`src/rtl/tdc_sampler.sv`:
```
// Self-timed TDC measurement engine: launches edges into a tapped delay line,
// thermometer-decodes each capture and accumulates 2^SAMPLE_LOG2 samples per request.

module delay_line #(
    parameter int N       = 64,
    parameter     DL_TYPE = "RCA"
) (
    input  logic         din,
    output logic [N-1:0] dl_out
);

    generate
        if (DL_TYPE == "RCA") begin : g_rca
            // Carry chain of an adder with A = all ones, B = 0: the carry-in ripples tap by tap.
            localparam logic [N-1:0] OPA = '1;
            localparam logic [N-1:0] OPB = '0;
            logic [N:0] w_carry;

            assign w_carry[0] = din;
            for (genvar i = 0; i < N; i++) begin : g_stage
                assign w_carry[i+1] = (OPA[i] & OPB[i]) | ((OPA[i] ^ OPB[i]) & w_carry[i]);
            end
            assign dl_out = w_carry[N:1];
        end else begin : g_buf
            logic [N:0] w_chain;

            assign w_chain[0] = din;
            for (genvar i = 0; i < N; i++) begin : g_stage
                assign w_chain[i+1] = w_chain[i];
            end
            assign dl_out = w_chain[N:1];
        end
    endgenerate

endmodule

module tdc_sampler #(
    parameter int N           = 64,
    parameter     DL_TYPE     = "RCA",
    parameter int SAMPLE_LOG2 = 0,
    parameter int RELAX_CYC   = 1,
    parameter int CW          = $clog2(N + 1)
) (
    input  logic                      clk,
    input  logic                      rst,
    input  logic                      start,
    input  logic                      mode,
    output logic                      busy,
    output logic                      result_valid,
    input  logic                      result_ready,
    output logic [CW+SAMPLE_LOG2-1:0] result,
    output logic                      overflow,
    output logic                      underflow,
    output logic [N-1:0]              raw_therm
);

    localparam int RW  = CW + SAMPLE_LOG2;
    localparam int SCW = SAMPLE_LOG2 + 1;
    localparam int RCW = (RELAX_CYC > 1) ? $clog2(RELAX_CYC) : 1;

    typedef enum logic [2:0] {
        IDLE,
        ARM,
        FIRE,
        SYNC,
        ENCODE,
        RELAX,
        DONE
    } state_t;

    state_t r_state;
    state_t w_nextState;

    logic           r_launchQ;
    logic           r_polQ;
    logic [N-1:0]   r_cap1;
    logic [N-1:0]   r_cap2;
    logic [RW-1:0]  r_acc;
    logic [SCW-1:0] r_sampCnt;
    logic [RCW-1:0] r_relaxCnt;

    logic [N-1:0]   w_dlOut;
    logic [N-1:0]   w_therm;
    logic [CW-1:0]  w_count;
    logic           w_relaxDone;
    logic           w_lastSample;

    delay_line #(
        .N       (N),
        .DL_TYPE (DL_TYPE)
    ) u_dl (
        .din    (r_launchQ ^ r_polQ),
        .dl_out (w_dlOut)
    );

    // Free-running two-flop capture; the taps are asynchronous to clk.
    always_ff @(posedge clk) begin
        r_cap1 <= w_dlOut;
        r_cap2 <= r_cap1;
    end

    assign w_therm      = r_cap2 ^ {N{r_polQ}};
    assign w_relaxDone  = (r_relaxCnt == RCW'(RELAX_CYC - 1));
    assign w_lastSample = (r_sampCnt == SCW'((1 << SAMPLE_LOG2) - 1));

    // First-zero encoding: bubbles above the first zero are ignored.
    always_comb begin
        w_count = CW'(N);
        for (int i = N - 1; i >= 0; i--) begin
            if (!w_therm[i]) begin
                w_count = CW'(i);
            end
        end
    end

    always_ff @(posedge clk) begin
        if (rst) begin
            r_state <= IDLE;
        end else begin
            r_state <= w_nextState;
        end
    end

    always_comb begin
        w_nextState = r_state;
        case (r_state)
            IDLE:    if (start) w_nextState = ARM;
            ARM:     w_nextState = FIRE;
            FIRE:    w_nextState = SYNC;
            SYNC:    w_nextState = ENCODE;
            ENCODE:  w_nextState = RELAX;
            RELAX: begin
                if (w_relaxDone) begin
                    w_nextState = w_lastSample ? DONE : FIRE;
                end
            end
            DONE:    if (result_ready) w_nextState = IDLE;
            default: w_nextState = IDLE;
        endcase
    end

    always_comb begin
        busy         = (r_state != IDLE);
        result_valid = (r_state == DONE);
    end

    always_ff @(posedge clk) begin
        if (rst) begin
            r_launchQ  <= 1'b0;
            r_polQ     <= 1'b0;
            r_acc      <= '0;
            r_sampCnt  <= '0;
            r_relaxCnt <= '0;
            result     <= '0;
            overflow   <= 1'b0;
            underflow  <= 1'b0;
            raw_therm  <= '0;
        end else begin
            case (r_state)
                IDLE: begin
                    if (start) begin
                        r_polQ    <= mode;
                        r_acc     <= '0;
                        r_sampCnt <= '0;
                        overflow  <= 1'b0;
                        underflow <= 1'b0;
                    end
                end
                ARM: begin
                    r_launchQ <= 1'b1;
                end
                FIRE: begin
                    r_launchQ <= 1'b0;
                end
                ENCODE: begin
                    r_acc      <= r_acc + RW'(w_count);
                    overflow   <= overflow | (w_count == CW'(N));
                    underflow  <= underflow | (w_count == '0);
                    raw_therm  <= w_therm;
                    r_relaxCnt <= '0;
                end
                RELAX: begin
                    if (!w_relaxDone) begin
                        r_relaxCnt <= r_relaxCnt + 1'b1;
                    end else if (w_lastSample) begin
                        result <= r_acc;
                    end else begin
                        r_sampCnt <= r_sampCnt + 1'b1;
                        r_launchQ <= 1'b1;
                    end
                end
                default: begin
                end
            endcase
        end
    end

endmodule

```
`config.mk`:
```
export PLATFORM = ihp-sg13g2
export DESIGN_NAME = tdc_sampler
export DESIGN_NICKNAME = d
export VERILOG_FILES = /design/src/rtl/tdc_sampler.sv
export SDC_FILE = /design/constraint.sdc
export NUM_CORES = 1
export LEC_CHECK = 0
export BUFFER_PORTS_ARGS = -buffer_cell sg13g2_buf_1
export CAP_MARGIN = 20
export CORE_MARGIN = 30
export CORE_UTILIZATION = 37
export DETAILED_ROUTE_END_ITERATION = 8
export PLACE_DENSITY = 0.8
export SYNTH_ARGS = -nofsm -noshare
export SYNTH_HDL_FRONTEND = slang
export SYNTH_SLANG_ARGS = --single-unit
```
`constraint.sdc`:
```
create_clock -name clk -period 1 [get_ports clk]
set_clock_uncertainty 0.05 [all_clocks]
set_input_delay 0.15 -clock clk [delete_from_list [all_inputs] [get_ports clk]]
set_output_delay 0.15 -clock clk [all_outputs]
set_load 0.02 [all_outputs]
```
`ihp-sg13g2_excerpts/config.mk`:
```
# From ihp-sg13g2/config.mk (excerpt)
# A value set with ?= is a default, which the design's own settings replace.
export DONT_USE_CELLS += \
sg13g2_lgcp_1 \
sg13g2_sighold \
sg13g2_slgcp_1 \
sg13g2_dfrbp_2
export IO_PLACER_V ?= Metal2
export IO_PLACER_H ?= Metal3
export CORE_MARGIN ?= 17.5
export PLACE_DENSITY ?= 0.65
export MIN_ROUTING_LAYER    ?= Metal2
export MAX_ROUTING_LAYER    ?= Metal5
```
`ihp-sg13g2_excerpts/tech.lef`:
```
# From ihp-sg13g2/lef/sg13g2_tech.lef (excerpt)
LAYER Metal2
  TYPE ROUTING ;
  DIRECTION VERTICAL ;
  PITCH 0.48 ;
  WIDTH 0.20 ;
END Metal2
LAYER Metal3
  TYPE ROUTING ;
  DIRECTION HORIZONTAL ;
  PITCH 0.42 ;
  WIDTH 0.20 ;
END Metal3
LAYER Metal4
  TYPE ROUTING ;
  DIRECTION VERTICAL ;
  PITCH 0.48 ;
  WIDTH 0.20 ;
END Metal4
LAYER Metal5
  TYPE ROUTING ;
  DIRECTION HORIZONTAL ;
  PITCH 0.42 ;
  WIDTH 0.20 ;
END Metal5
# From ihp-sg13g2/lef/sg13g2_stdcell.lef (excerpt)
SITE CoreSite
  CLASS CORE ;
  SIZE 0.48 BY 3.78 ;
END CoreSite
```
`ihp-sg13g2_excerpts/setRC.tcl`:
```
# From ihp-sg13g2/setRC.tcl (excerpt)
# Resistance in kohm and capacitance in pF, per um of wire. Final timing uses extracted values instead.
set_layer_rc -layer Metal2 -resistance 2.53519E-03 -capacitance 1.69121E-04
set_layer_rc -layer Metal3 -resistance 1.54329E-03 -capacitance 1.82832E-04
set_layer_rc -layer Metal4 -resistance 6.31424E-04 -capacitance 1.66454E-04
set_layer_rc -layer Metal5 -resistance 6.84051E-04 -capacitance 8.57431E-05
set_wire_rc -signal -resistance 2.07259E-03 -capacitance 1.73072E-04
set_wire_rc -clock -resistance 2.48603E-03 -capacitance 1.44812E-04
```
`ihp-sg13g2_excerpts/cells.lib`:
```
/* An excerpt, not the whole library; the values are those that the flow read. It holds, for a
   selection of cell families, the type with the most total area after synthesis (run 1). It also
   covers part of the worst setup path after layout (run 1). Some of that path's arcs have their
   delay table, with only the index points near the path's slews and loads. Everything else is left
   out. */
/* ihp-sg13g2/lib/sg13g2_stdcell_typ_1p20V_25C.lib */
library (sg13g2_stdcell_typ_1p20V_25C) {
  delay_model : table_lookup;
  capacitive_load_unit (1,pf);
  leakage_power_unit : "1pW";
  time_unit : "1ns";
  voltage_unit : "1V";
  nom_temperature : 25;
  nom_voltage : 1.2;
  operating_conditions (sg13g2_stdcell_typ_1p20V_25C) {
    process : 1;
    temperature : 25;
    voltage : 1.2;
  }
  lu_table_template (TIMING_DELAY_7x7ds1) {
    variable_1 : input_net_transition;
    variable_2 : total_output_net_capacitance;
  }
  cell (sg13g2_a21oi_1) {
    area : 9.072;
    cell_leakage_power : 114.477;
    pin (Y) {
      direction : "output";
      function : "!((A1*A2)+B1)";
      max_capacitance : 0.3;
    }
    pin (A1) {
      direction : "input";
      capacitance : 0.00301392;
      rise_capacitance : 0.00298592;
      fall_capacitance : 0.00304192;
    }
    pin (A2) {
      direction : "input";
      capacitance : 0.00304949;
      rise_capacitance : 0.00309582;
      fall_capacitance : 0.00300316;
    }
    pin (B1) {
      direction : "input";
      capacitance : 0.00287829;
      rise_capacitance : 0.0029488;
      fall_capacitance : 0.00280779;
    }
  }
  cell (sg13g2_buf_1) {
    area : 7.2576;
    cell_leakage_power : 110.317;
    pin (X) {
      direction : "output";
      function : "A";
      max_capacitance : 0.3;
    }
    pin (A) {
      direction : "input";
      capacitance : 0.00226339;
      rise_capacitance : 0.00229273;
      fall_capacitance : 0.00223405;
    }
  }
  cell (sg13g2_buf_2) {
    area : 9.072;
    pin (X) {
      direction : "output";
      function : "A";
      max_capacitance : 0.6;
      timing () {
        related_pin : "A";
        timing_sense : positive_unate;
        timing_type : combinational;
        cell_rise (TIMING_DELAY_7x7ds1) {
          index_1 ("0.0186, 0.0966");
          index_2 ("0.001, 0.0468");
          values ( \
            "0.0560683, 0.126202", \
            "0.0935084, 0.164723" \
          );
        }
      }
    }
    pin (A) {
      direction : "input";
      capacitance : 0.00261926;
      rise_capacitance : 0.002663;
      fall_capacitance : 0.00257552;
    }
  }
  cell (sg13g2_buf_4) {
    area : 14.5152;
    pin (X) {
      direction : "output";
      function : "A";
      max_capacitance : 1.2;
      timing () {
        related_pin : "A";
        timing_sense : positive_unate;
        timing_type : combinational;
        cell_rise (TIMING_DELAY_7x7ds1) {
          index_1 ("0.0186, 0.0966, 0.174");
          index_2 ("0.001, 0.0936");
          values ( \
            "0.0708627, 0.146472", \
            "0.112562, 0.189354", \
            "0.142069, 0.221334" \
          );
        }
      }
    }
    pin (A) {
      direction : "input";
      capacitance : 0.00370215;
      rise_capacitance : 0.0038592;
      fall_capacitance : 0.00354511;
    }
  }
  cell (sg13g2_dfrbpq_1) {
    area : 48.9888;
    cell_leakage_power : 510.516;
    pin (Q) {
      direction : "output";
      function : "IQ";
      max_capacitance : 0.3;
    }
    pin (CLK) {
      direction : "input";
      capacitance : 0.00276968;
      rise_capacitance : 0.00296935;
      fall_capacitance : 0.00253673;
    }
    pin (D) {
      direction : "input";
      capacitance : 0.00141962;
      rise_capacitance : 0.00140953;
      fall_capacitance : 0.00142972;
    }
    pin (RESET_B) {
      direction : "input";
      capacitance : 0.00508666;
      rise_capacitance : 0.00509659;
      fall_capacitance : 0.00507838;
    }
    ff (IQ,IQN) {
      clear : "RESET_B'";
      clocked_on : "CLK";
      next_state : "D";
    }
  }
  cell (sg13g2_dfrbpq_2) {
    area : 50.8032;
    pin (Q) {
      direction : "output";
      function : "IQ";
      max_capacitance : 0.6;
      timing () {
        related_pin : "CLK";
        timing_sense : non_unate;
        timing_type : rising_edge;
        cell_rise (TIMING_DELAY_7x7ds1) {
          index_1 ("0.0186, 0.0966, 0.174");
          index_2 ("0.001, 0.0468");
          values ( \
            "0.167479, 0.239245", \
            "0.205028, 0.276785", \
            "0.230715, 0.302456" \
          );
        }
      }
    }
    pin (CLK) {
      direction : "input";
      capacitance : 0.00277906;
      rise_capacitance : 0.00297907;
      fall_capacitance : 0.00254571;
    }
    pin (D) {
      direction : "input";
      capacitance : 0.00142328;
      rise_capacitance : 0.00141333;
      fall_capacitance : 0.00143324;
    }
    pin (RESET_B) {
      direction : "input";
      capacitance : 0.00513072;
      rise_capacitance : 0.00514108;
      fall_capacitance : 0.00512209;
    }
    ff (IQ,IQN) {
      clear : "RESET_B'";
      clocked_on : "CLK";
      next_state : "D";
    }
  }
}
```
Word-level counts from Yosys, hierarchy flattened
Index checks and enable logic that the tools add are counted. W data, S select, Z words.

$add $sub $neg: 3. Equality and inequality tests: 11. Muxes and demuxes: 82. Bitwise gates (word level): 6. Reductions and logical operators: 13.

Operators by type and width (count): $mux W7 (65); $xor A64 B64 Y64 (1); $pmux W3 S7 (1); $pmux W7 S2 (1); $mux W3 (4); $reduce_and A3 Y1 (4); $eq A3 B3 Y1 const B (3); $pmux W1 S2 (4); $add A7 B7 Y7 (1); $eq A7 B7 Y1 const B (1); $logic_not A7 Y1 (1); $eq A3 B2 Y1 const B (2); $mux W1 (6); $ne A2 B2 Y1 const B (3); $reduce_bool A2 Y1 (3); $reduce_bool A3 Y1 (2); $reduce_and A2 Y1 (2); $eq A3 B1 Y1 const B (1); $logic_not A3 Y1 (1); $pmux W1 S3 (1); $add A1 B1 Y1 const B (2); $ne A2 B1 Y1 const B (1); $not A1 Y1 (2); $or A1 B1 Y1 (2); $xor A1 B1 Y1 (1).

Bits in registers: 89. Input bits: 5. Output and inout bits: 75. Logic and storage cells: 127.

Depth between registers and ports, before layout
Gate-level depths: netlist (run 1).

Word-level depth: 68. Depth in mapped cells: 4. Gate-level depth less buffers: 3.

Hierarchy
A second synthesis (run 1) with hierarchy kept.

Cell total of the unflattened synthesis: 1092. Area, all modules: 18536.6 µm².

Modules (own cells, without submodules): tdc_sampler (times used 1, cells each 1028, area each 18072.1 µm², sequential area each 10434.6 µm²); delay_line (times used 1, cells each 64, area each 464.5 µm², sequential area each 0.0 µm²).

Least setup slack after synthesis (run 1)
OpenSTA, ideal clock, no wires.

Path kind: flip-flop to output port. Start: register raw_therm[62] (netlist name). End: output port raw_therm[10]. Arrival time: 0.854 ns. Data required time: 0.800 ns. Path slack: -0.054 ns. Stages on the path, launching flop included: 2. Buffers on the path: 1. Cell sequence: dfrbpq_1 > buf_1.

RTL lines: end, declared (RTL line 54) `output logic [N-1:0] raw_therm`.

Cells and area after synthesis (run 1), for the excerpt's cell types
Instances and area: dfrbpq_1 (count 12, area 587.9 µm²); buf_1 (count 70, area 508.0 µm²); a21oi_1 (count 7, area 63.5 µm²); types not in the excerpt (23) (count 40, area 417.3 µm²); total (count 129, area 1576.7 µm²).

Cell delays on the worst setup path of the routed design (run 1)
Loads are pin plus wire capacitance. Wire resistance can move a delay away from a plain table lookup.

Path kind: flip-flop to output port. Launch clock arrival: 0.1698 ns.

Arcs: dfrbpq_2 (timing arc CLK->Q, edge in and out rise->rise, input wire delay 0.0000 ns, input transition 0.0673 ns, load capacitance 0.0256 pF, cell delay 0.2294 ns); buf_4 (timing arc A->X, edge in and out rise->rise, input wire delay 0.0002 ns, input transition 0.0635 ns, load capacitance 0.0242 pF, cell delay 0.1140 ns); buf_2 (timing arc A->X, edge in and out rise->rise, input wire delay 0.0001 ns, input transition 0.0413 ns, load capacitance 0.0235 pF, cell delay 0.1015 ns); buf_2 (timing arc A->X, edge in and out rise->rise, input wire delay 0.0001 ns, input transition 0.0579 ns, load capacitance 0.0338 pF, cell delay 0.1250 ns).

Arrival time: 0.7410 ns. Data required time: 0.8000 ns. Path slack: 0.0590 ns.

==> flow_metrics.py, run 1 <==
metrics = {
    "outcome": {
        "outcome": "finished, final reports clean",
    },
    "placement": {
        "io_buffers": 73,
        "gp_congestion": 0.634,
        "dp.cells": 162,
        "hpwl_um": 3990,
    },
    "yosys": {
        "synth_cells": 129,
        "yosys.area_share.simple_pct": 12.9,
        "synth_cell_types": 26,
        "synth_xor_area_share_pct": 1.84,
        "synth-compound-area-share_pct": 7.82,
        "synthMuxAreaShare_pct": 2.30,
        "ys_seq_elements": 12,
        "synth_area_per_cell_um2": 12.2,
        "synth_comb_area_leader": "buffers and inverters",
        "netlist_area_um2": 1580,
        "ys_warn_count": 1,
        "ys_seq_area_share_pct": 37.3,
    },
    "floorplanning": {
        "die_y_um": 125,
        "start_util_pct": 37.9,
        "fp.dieW_um": 125,
        "fp-row-count": 17,
        "tap_cells": 0,
        "io_pins": 80,
        "dieArea_um2": 15700,
        "core_um2": 4160,
    },
    "drt": {
        "wl_per_cell_um": 27.7,
        "dr_wl_metal3_um": 2560,
        "drt_iter0_markers": 47,
        "wl_metal2_um": 2110,
        "routed_wl_um": 4680,
        "antenna_left": 0,
        "routed-via-count": 745,
        "routed.top_layer": "Metal4",
        "wl_metal4_um": 7,
        "drt_pass1_iterations": 4,
        "viasPerCell": 4.41,
        "drc": 0,
    },
    "final_layout": {
        "stdcell_count": 169,
        "drive_above_1_share_pct": 26.6,
        "num_antenna_cells": 0,
        "synthToLayoutAreaGrowth_pct": 21.6,
        "fin_nets": 175,
    },
    "global_routing": {
        "grt_overflow": 0,
        "antenna_found_initial": 0,
        "grt_pass1_vias": 716,
        "grt_pass1_wl_um": 6060,
        "grt_max_degree": 9,
        "grt_usage_pct": 3.80,
    },
    "sta": {
        "tightest_slew_ns": 0.136,
        "fmax_mhz": 1060,
        "slew_headroom_pct": 94.6,
        "hold_violations": 0,
        "finalCritPeriodShare_pct": 94.1,
        "fin_crit_ns": 0.941,
        "slew_viol_final": 0,
        "finalSetupViolCount": 0,
        "drv_fanout": 0,
        "rsz0062_at_grt": "false",
    },
    "critical_path": {
        "cp_max_fo": 8,
        "startpoint_type": "flop",
        "worstPathArrival_ns": 0.74,
        "crit_path_end_kind": "primary output",
        "path_class": "reg2out",
        "cp_data_required_time_ns": 0.80,
    },
    "clocking": {
        "cts_sinks": 12,
        "cts_buffer_depth": 2,
        "ctsHtreeMaxLevel": 1,
        "postCtsHoldBufs": 0,
        "cts_buffers": 3,
        "clk_latency_ns": 0.17,
        "root_buffer": "buf_2",
        "cts_tree": "built",
        "path_clk_slew_ns": 0.07,
    },
    "power": {
        "power_density_nw_per_um2": 535,
        "power_mw": 1.03,
        "leakage_nw": 148,
        "peakVddDrop_v": 0.00311,
    },
    "run": {
        "cap_violations": 0,
    },
    "min_path": {
        "hold_path_class": "in2reg",
    },
}
==> power breakdown <==
group          switching, mW  total, mW  internal (mW)
Combinational         0.0982      0.155         0.0571
Clock                 0.0996      0.171         0.0712
Sequential            0.0146      0.700          0.686
Total                  0.212       1.03          0.814
==> final timing paths <==
| check | slack (ns) | endpoint | cells after the start | start |
|---|---|---|---|---|
| setup / recovery | 0.06 | raw_therm[61] | 3 | raw_therm[62]$_SDFFE_PP0P_ |
| hold / removal | 0.15 | raw_therm[62]$_SDFFE_PP0P_ | 2 | rst |
| setup reg to reg | 0.15 | r_acc[6]$_SDFFE_PP0P_ | 3 | r_state[1]$_SDFFE_PP0P_ |
| hold reg to reg | 0.16 | r_cap2[0]$_DFF_P_ | 0 | r_cap1[0]$_DFF_P_ |
==> flip-flops by register name, summed over array words and instances, names as in the netlist <==
register / cells
r_state: 3
overflow: 1
r_acc: 1
r_cap1: 1
r_cap2: 1
r_launchQ: 1
r_polQ: 1
raw_therm: 1
result: 1
underflow: 1
==> layout make-up <==
| class | instances | area (um^2) |
|---|---|---|
| clock buffer | 4 | 34.5 |
| fill | 268 | 2250 |
| inverter | 5 | 27.2 |
| multi-input combinational | 38 | 392 |
| sequential | 12 | 593 |
| tie | 18 | 131 |
| timing repair buffer | 92 | 740 |
==> layout by cell type (no fill, tap or decap), drive strengths merged, types with 2 or more instances in the layout <==
master  count
buf        96
tiehi      12
inv         5
mux2        2
nand2       3
nor3        2
nor2b       3
dfrbpq     12
a21oi       7
tielo       6
nand2b      3
nor2        3
o21ai       4
and2        2
==> per-layer routing <==
layer / track usage, % / up-vias
Metal1: - / 408
Metal2: 7.92 / 335
Metal3: 7.32 / 2
Metal4: 0 / 0
Metal5: 0 / -
==> through the flow <==
step / setup slack [ns] / hold slack, ns / area, um^2 / TNS [ns] / util [%]
finish: 0.0590 / 0.150 / 1920 / 0 / 46.1
global route: 0.00104 / 0.145 / 1920 / 0 / 46.1
CTS: -0.00928 / 0.145 / 1850 / -0.0579 / 44.5
detailed placement: 0.173 / 0.137 / 1790 / 0 / 42.9
global placement: 0.172 / 0.135 / 1790 / 0 / 42.9
floorplan: 0.176 / 0.134 / 1690 / 0 / -
==> cell usage after synthesis <==
cell      number  area, um^2
nor3_2         1        16.3
nor4_1         1        10.9
nand3b_1       1        12.7
tielo          1        7.26
nand2b_2       1        14.5
a21oi_1        7        63.5
or3_1          1        12.7
a22oi_1        1        10.8
xnor2_1        1        14.5
buf_8          2        47.2
inv_1          5        27.2
nand2_1        3        21.8
nand2b_1       2        18.1
nor3_1         1        9.07
buf_1         70         508
nor2_1         3        21.8
and2_1         2        18.1
tiehi          1        7.26
a21o_1         1        12.7
xor2_1         1        14.5
nor2b_1        3        27.2
dfrbpq_1      12         588
o21ai_1        4        36.3
nand4_1        1        10.9
nand3_1        1        9.07
mux2_1         2        36.3
==> kinds of logic after synthesis <==
| logic type | count (synthesis) |
|---|---|
| AOI/OAI and AO/OA | 13 |
| xor gates and xnor gates | 2 |
| buffers and inverters | 77 |
| DFF | 12 |
| muxes | 2 |
| other | 2 |
| and+or+nand+nor | 21 |
==> critical path: stages (launching register included) <==
cell,delay [ns]
dfrbpq_2,0.23
buf_4,0.11
buf_2,0.10
buf_2,0.13
==> repair_timing <==
action                                  in CTS  in global routing
setup buffers                                0                  3
gates resized for setup                     18                 22
gates cloned                                 0                  0
pin swaps                                    0                  1
endpoints found under the setup margin      23                 36
(Power assumes the default switching activity.)
==> run 2: changes to the inputs <==
Settings changed: PLACE_DENSITY 0.8 to default, PLACE_DENSITY_LB_ADDON from default to 0.2.
==> run 2 against run 1 <==
  * Routed wire length rose by 16%
  * Critical path type unchanged
  * Register-to-register slack barely moved
  * Design area rose by 32%
  * Largest cell class unchanged
  * Combinational power rose by 21%
==> flow_metrics.py, run 2 (synthesis results as in run 1) <==
metrics = {
    "outcome": {
        "outcome": "finished, final reports clean",
    },
    "sta": {
        "hold_violations": 0,
        "slew_headroom_pct": 94.3,
        "slew_viol_final": 0,
        "finalWorstSetupSlack_ns": 0.0193,
        "fin_crit_ns": 0.981,
        "timing.hold.ws_ns": 0.140,
        "finalCritPeriodShare_pct": 98.1,
        "rsz0062_at_grt": "true",
        "tightest_slew_ns": 0.142,
        "fmax_mhz": 1020,
        "finalSetupTns_ns": 0,
        "drv_fanout": 0,
        "finalSetupViolCount": 0,
    },
    "critical_path": {
        "cp_data_required_time_ns": 0.80,
        "startpoint_type": "flop",
        "worstPathArrival_ns": 0.78,
        "regToRegSetupSlack_ns": 0.16,
        "crit_path_end_kind": "primary output",
        "path_class": "reg2out",
        "cp_max_fo": 8,
    },
    "final_layout": {
        "largest_reg_flops": 3,
        "stdcell_count": 167,
        "fin_nets": 173,
        "multi_input_area_um2": 392,
        "num_antenna_cells": 0,
        "regMostFlops": "r_state",
        "regArea_um2": 593,
        "stdcell_area_um2": 2530,
        "drive_above_1_share_pct": 31.1,
        "final_common_cell": "buf_1",
        "post-route-util_pct": 60.7,
        "final_cell_mix": "47 x buf_1, 34 x buf_8, 12 x tiehi",
        "fill_cells": 214,
        "synthToLayoutAreaGrowth_pct": 60.4,
    },
    "power": {
        "p_sw_share_pct": 20.7,
        "comb_power_share_pct": 17.7,
        "switching_power_mw": 0.219,
        "clkPwrFrac_pct": 16.5,
        "p_int_mw": 0.841,
        "leakage_nw": 136,
        "peakVddDrop_v": 0.00536,
        "power_mw": 1.06,
        "power_density_nw_per_um2": 419,
        "seq_power_share_pct": 65.9,
    },
    "drt": {
        "routed_wl_um": 5420,
        "drc": 0,
        "dr_wl_metal3_um": 2110,
        "viasPerCell": 4.50,
        "wl_metal2_um": 3300,
        "routed-via-count": 751,
        "wl_metal4_um": 12,
        "wl_per_cell_um": 32.5,
        "drt_iter0_markers": 12,
        "antenna_left": 0,
        "drt_pass1_iterations": 4,
    },
    "placement": {
        "io_buffers": 73,
        "dp_slack_ns": -0.0172,
        "placed_area_um2": 1790,
        "hpwl_um": 4060,
        "gp_congestion": 0.608,
        "dp.cells": 160,
    },
    "run": {
        "cap_violations": 0,
    },
    "global_routing": {
        "grt_usage_pct": 4.49,
        "grt_pass1_vias": 741,
        "antenna_found_initial": 0,
        "grt_pass1_wl_um": 7120,
        "grt_max_degree": 9,
        "grt_overflow": 0,
    },
    "clocking": {
        "root_buffer": "buf_2",
        "cts_buffer_depth": 2,
        "cts_buffers": 3,
        "path_clk_slew_ns": 0.07,
        "cts_sinks": 12,
        "cts_tree": "built",
        "clk_latency_ns": 0.17,
        "ctsHtreeMaxLevel": 1,
    },
    "floorplanning": {
        "fp.dieW_um": 125,
        "dieArea_um2": 15700,
        "start_util_pct": 37.9,
        "core_um2": 4160,
        "io_pins": 80,
        "tap_cells": 0,
        "die_y_um": 125,
        "fp-row-count": 17,
    },
    "min_path": {
        "hold_path_class": "in2reg",
    },
}
## run 2: changes by cell type in the layout (fill, tap and decap cells not counted)
cell and delta:
buf_8 +34, buf_1 -9, buf_4 +2, buf_2 -32, buf_16 +3
## run 2: worst max-delay path, stage by stage, from the launching register on
cell	delay (ns)
dfrbpq_2	0.22
buf_8	0.08
buf_16	0.07
buf_16	0.07
buf_16	0.08
buf_8	0.08
## run 2: per-layer routing
metal   part of all wire (%)  GRT usage (%)  vias to the layer above
Metal4                  0.22              0                        0
Metal2                    61           12.5                      341
Metal1                     -              -                      406
Metal3                    39           6.21                        4
Metal5                     0              0                        -
## run 2: layout make-up
| type | instances | share of cell area (%) |
|---|---|---|
| sequential | 12 | 23.5 |
| multi-input combinational | 38 | 15.5 |
| inverter | 5 | 1.08 |
| tie | 18 | 5.17 |
| clock buffer | 4 | 1.36 |
| timing repair buffer | 90 | 53.4 |
## run 2: timing repair
item | CTS | global route
hold buffers | 0 | 0
setup endpoints to repair | 41 | 33
setup buffers | 1 | 2
gates resized for setup | 91 | 6
## run 2: worst paths after layout
| path | startpoint | endpoint | depth (start not counted) |
|---|---|---|---|
| max | raw_therm[62]$_SDFFE_PP0P_ | raw_therm[24] | 5 |
| min | rst | raw_therm[62]$_SDFFE_PP0P_ | 2 |
| max reg2reg | r_state[1]$_SDFFE_PP0P_ | r_acc[6]$_SDFFE_PP0P_ | 3 |
| min reg2reg | r_cap1[0]$_DFF_P_ | r_cap2[0]$_DFF_P_ | 0 |
## run 2: power groups by stage
stage / combinational [mW] / clock (mW) / sequential (mW)
after floorplan: 0.120 / 0 / 0.711
after global placement: 0.142 / 0 / 0.710
after detailed placement: 0.143 / 0 / 0.711
after CTS: 0.180 / 0.184 / 0.696
after global routing: 0.202 / 0.195 / 0.699
final: 0.187 / 0.175 / 0.698
==> run 3: changes to the inputs <==
Settings changed: ABC_AREA from default to 1, CELL_PAD_IN_SITES_DETAIL_PLACEMENT from default to 1, CELL_PAD_IN_SITES_GLOBAL_PLACEMENT from default to 1, CORE_UTILIZATION 37 to 24.
==> run 3 against run 2 <==
  * Sequential power increased by 5.3%
  * First-iteration DRC count decreased by 33%
  * Via count decreased by 3.6%
  * Core utilization decreased by 26 points
  * Routed wire length decreased by 5.5%
  * Setup slack improved by 0.030 ns
  * Clock power increased by 30%
  * Synthesized cell count increased by 3.9%
  * Combinational power increased by 33%
  * Total power increased by 14%
  * Critical endpoint is now raw_therm[19]
==> flow_metrics.py, run 3 <==
metrics = {
    "outcome": {
        "outcome": "finished, final reports clean",
    },
    "clocking": {
        "ctsHtreeMaxLevel": 1,
        "cts_sinks": 12,
        "cts_buffers": 3,
        "cts_buffer_depth": 2,
        "cts_tree": "built",
        "postCtsHoldBufs": 0,
        "clk_latency_ns": 0.17,
        "path_clk_slew_ns": 0.05,
        "root_buffer": "buf_4",
    },
    "critical_path": {
        "regToRegSetupSlack_ns": 0.14,
        "cp_max_fo": 7,
        "worstPathArrival_ns": 0.75,
        "reg2reg_to": "r_acc[6]$_SDFFE_PP0P_",
        "crit_path_end_kind": "primary output",
        "cp_data_required_time_ns": 0.80,
        "r2r_start": "r_state[2]$_SDFFE_PP0P_",
        "ff2ff_path_depth": 5,
        "path_class": "reg2out",
        "startpoint_type": "flop",
    },
    "drt": {
        "drt_pass1_iterations": 2,
        "viasPerCell": 4.26,
        "drc": 0,
        "wl_metal2_um": 3090,
        "antenna_left": 0,
        "routed-via-count": 724,
        "routed_wl_um": 5120,
        "wl_metal4_um": 0,
        "wl_per_cell_um": 30.1,
        "dr_wl_metal3_um": 2030,
        "drt_iter0_markers": 8,
    },
    "yosys": {
        "synth-compound-area-share_pct": 5.32,
        "synth_cell_types": 19,
        "synth_comb_area_leader": "buffers and inverters",
        "synthMuxAreaShare_pct": 0,
        "synth_area_per_cell_um2": 11.5,
        "yosys.area_share.simple_pct": 17.4,
        "yosysMostFrequentCell": "buf_1",
        "netlist_area_um2": 1530,
        "synth_xor_area_share_pct": 2.84,
        "synth_area_leaders": "dfrbpq_1 38%, buf_1 33%, a21oi_1 5.3%, nand2_1 4.7%, nor2_1 3.8%",
        "ys_seq_area_share_pct": 38.3,
        "ys_warn_count": 1,
        "netlist.area_leader.share_pct": 38.3,
        "synth_common_cells": "69 x buf_1, 12 x dfrbpq_1, 10 x nand2_1",
        "synth_ff_type": "dfrbpq_1",
        "yosysTopAreaCell": "dfrbpq_1",
        "synth_cells": 134,
        "ys_seq_elements": 12,
    },
    "final_layout": {
        "synthToLayoutAreaGrowth_pct": 44.9,
        "num_antenna_cells": 0,
        "largest_reg_flops": 3,
        "regMostFlops": "r_state",
        "fill_cells": 479,
        "final_common_cell": "buf_1",
        "drive_above_1_share_pct": 27.1,
        "final_cell_mix": "49 x buf_1, 21 x buf_2, 12 x tiehi",
        "stdcell_count": 170,
        "fin_nets": 176,
    },
    "floorplanning": {
        "fp-row-count": 21,
        "start_util_pct": 24.3,
        "core_um2": 6330,
        "io_pins": 80,
        "dieArea_um2": 19600,
        "tap_cells": 0,
        "fp.dieW_um": 140,
        "die_y_um": 140,
    },
    "global_routing": {
        "grt_pass1_vias": 777,
        "grt_pass1_wl_um": 6960,
        "grt_overflow": 0,
        "grt_max_degree": 9,
        "grt_usage_pct": 3.41,
        "antenna_found_initial": 0,
    },
    "placement": {
        "gp_congestion": 0.589,
        "dp_slack_ns": -0.0133,
        "hpwl_um": 4370,
        "io_buffers": 73,
        "dp.cells": 163,
    },
    "min_path": {
        "hold_path_depth": 3,
        "hp-start": "start",
        "min_to": "r_state[0]$_SDFFE_PP0P_",
        "hold_path_class": "in2reg",
    },
    "power": {
        "leakage_nw": 259,
        "peakVddDrop_v": 0.00682,
        "power_density_nw_per_um2": 545,
    },
    "sta": {
        "finalSetupViolCount": 0,
        "slew_viol_final": 0,
        "rsz0062_at_grt": "true",
        "fin_crit_ns": 0.951,
        "drv_fanout": 0,
        "finalCritPeriodShare_pct": 95.1,
        "hold_violations": 0,
        "slew_headroom_pct": 93.4,
        "finalWorstSetupSlack_ns": 0.0489,
        "fmax_mhz": 1050,
        "tightest_slew_ns": 0.166,
    },
    "run": {
        "cap_violations": 0,
    },
}
[run 3: cell count changes after synthesis, sizes merged, moves of 2 or more]
cell | before | now
o21ai | 4 | 0
nand2 | 3 | 11
and2 | 2 | 0
nor2b | 3 | 1
mux2 | 2 | 0
inv | 5 | 7
nand2b | 3 | 1
nor2 | 3 | 10
nand3 | 1 | 5
a21oi | 7 | 9
buf | 72 | 69
[run 3: worst max path at each step]
stage	start	cells past startpoint	endpoint	slack, ns
after global placement	raw_therm[62]$_SDFFE_PP0P_	6	raw_therm[2]	0.03
after detailed placement	raw_therm[62]$_SDFFE_PP0P_	6	raw_therm[9]	-0.01
final	raw_therm[62]$_SDFFE_PP0P_	3	raw_therm[19]	0.05
after CTS	raw_therm[62]$_SDFFE_PP0P_	6	raw_therm[9]	-0.04
after global routing	raw_therm[62]$_SDFFE_PP0P_	3	raw_therm[45]	-0.01
after floorplan	r_state[1]$_SDFFE_PP0P_	4	r_state[1]$_SDFFE_PP0P_	0.16
[run 3: logic make-up after synthesis]
group,count (synthesis)
DFF,12
buffers and inverters,76
AOI/OAI and AO/OA,9
other,2
xor gates and xnor gates,3
and+or+nand+nor,32
[run 3: power by group]
part	total (mW)	internal, mW	switching, mW
registers	0.735	0.709	0.0266
clock network	0.228	0.122	0.106
logic	0.249	0.0999	0.149
[run 3: area by class of cell]
class	count	area [um^2]	share of cell area, %
clock buffers	4	50.8	2.28
inverters	7	39.9	1.79
multi-input cells	44	392	17.6
flip-flops and latches	12	591	26.6
tie cells	18	131	5.87
repair buffers	85	1020	45.8
[run 3: per-stage QoR]
stage	hold slack, ns	setup TNS (ns)	instance area [um^2]	utilization (%)	power, mW
2_1_floorplan	0.134	0	1650	-	0.900
5_1_grt	0.142	-0.0669	2220	35.2	1.27
6_report	0.134	0	2220	35.2	1.21
3_5_place_dp	0.136	-0.0731	1830	28.9	0.960
3_3_place_gp	0.135	0	1830	28.9	0.958
4_1_cts	0.130	-0.280	2200	34.8	1.23
[run 3: per-layer routing]
layer	part of all wire, %	vias to the layer above	track usage (%)
Metal5	0	-	0
Metal4	0	0	0
Metal3	40	0	4.71
Metal2	60	311	9.52
Metal1	-	413	-
[run 3: what timing repair did]
item                                    CTS  global route
endpoints found under the setup margin   36            43
setup buffers                             5             0
endpoints found under the hold margin     0             0
resized for setup                        42            16
[run 3: critical path: stages, from the launching register on]
cell      delay, ns
dfrbpq_2       0.22
buf_8          0.09
buf_1          0.11
buf_1          0.16
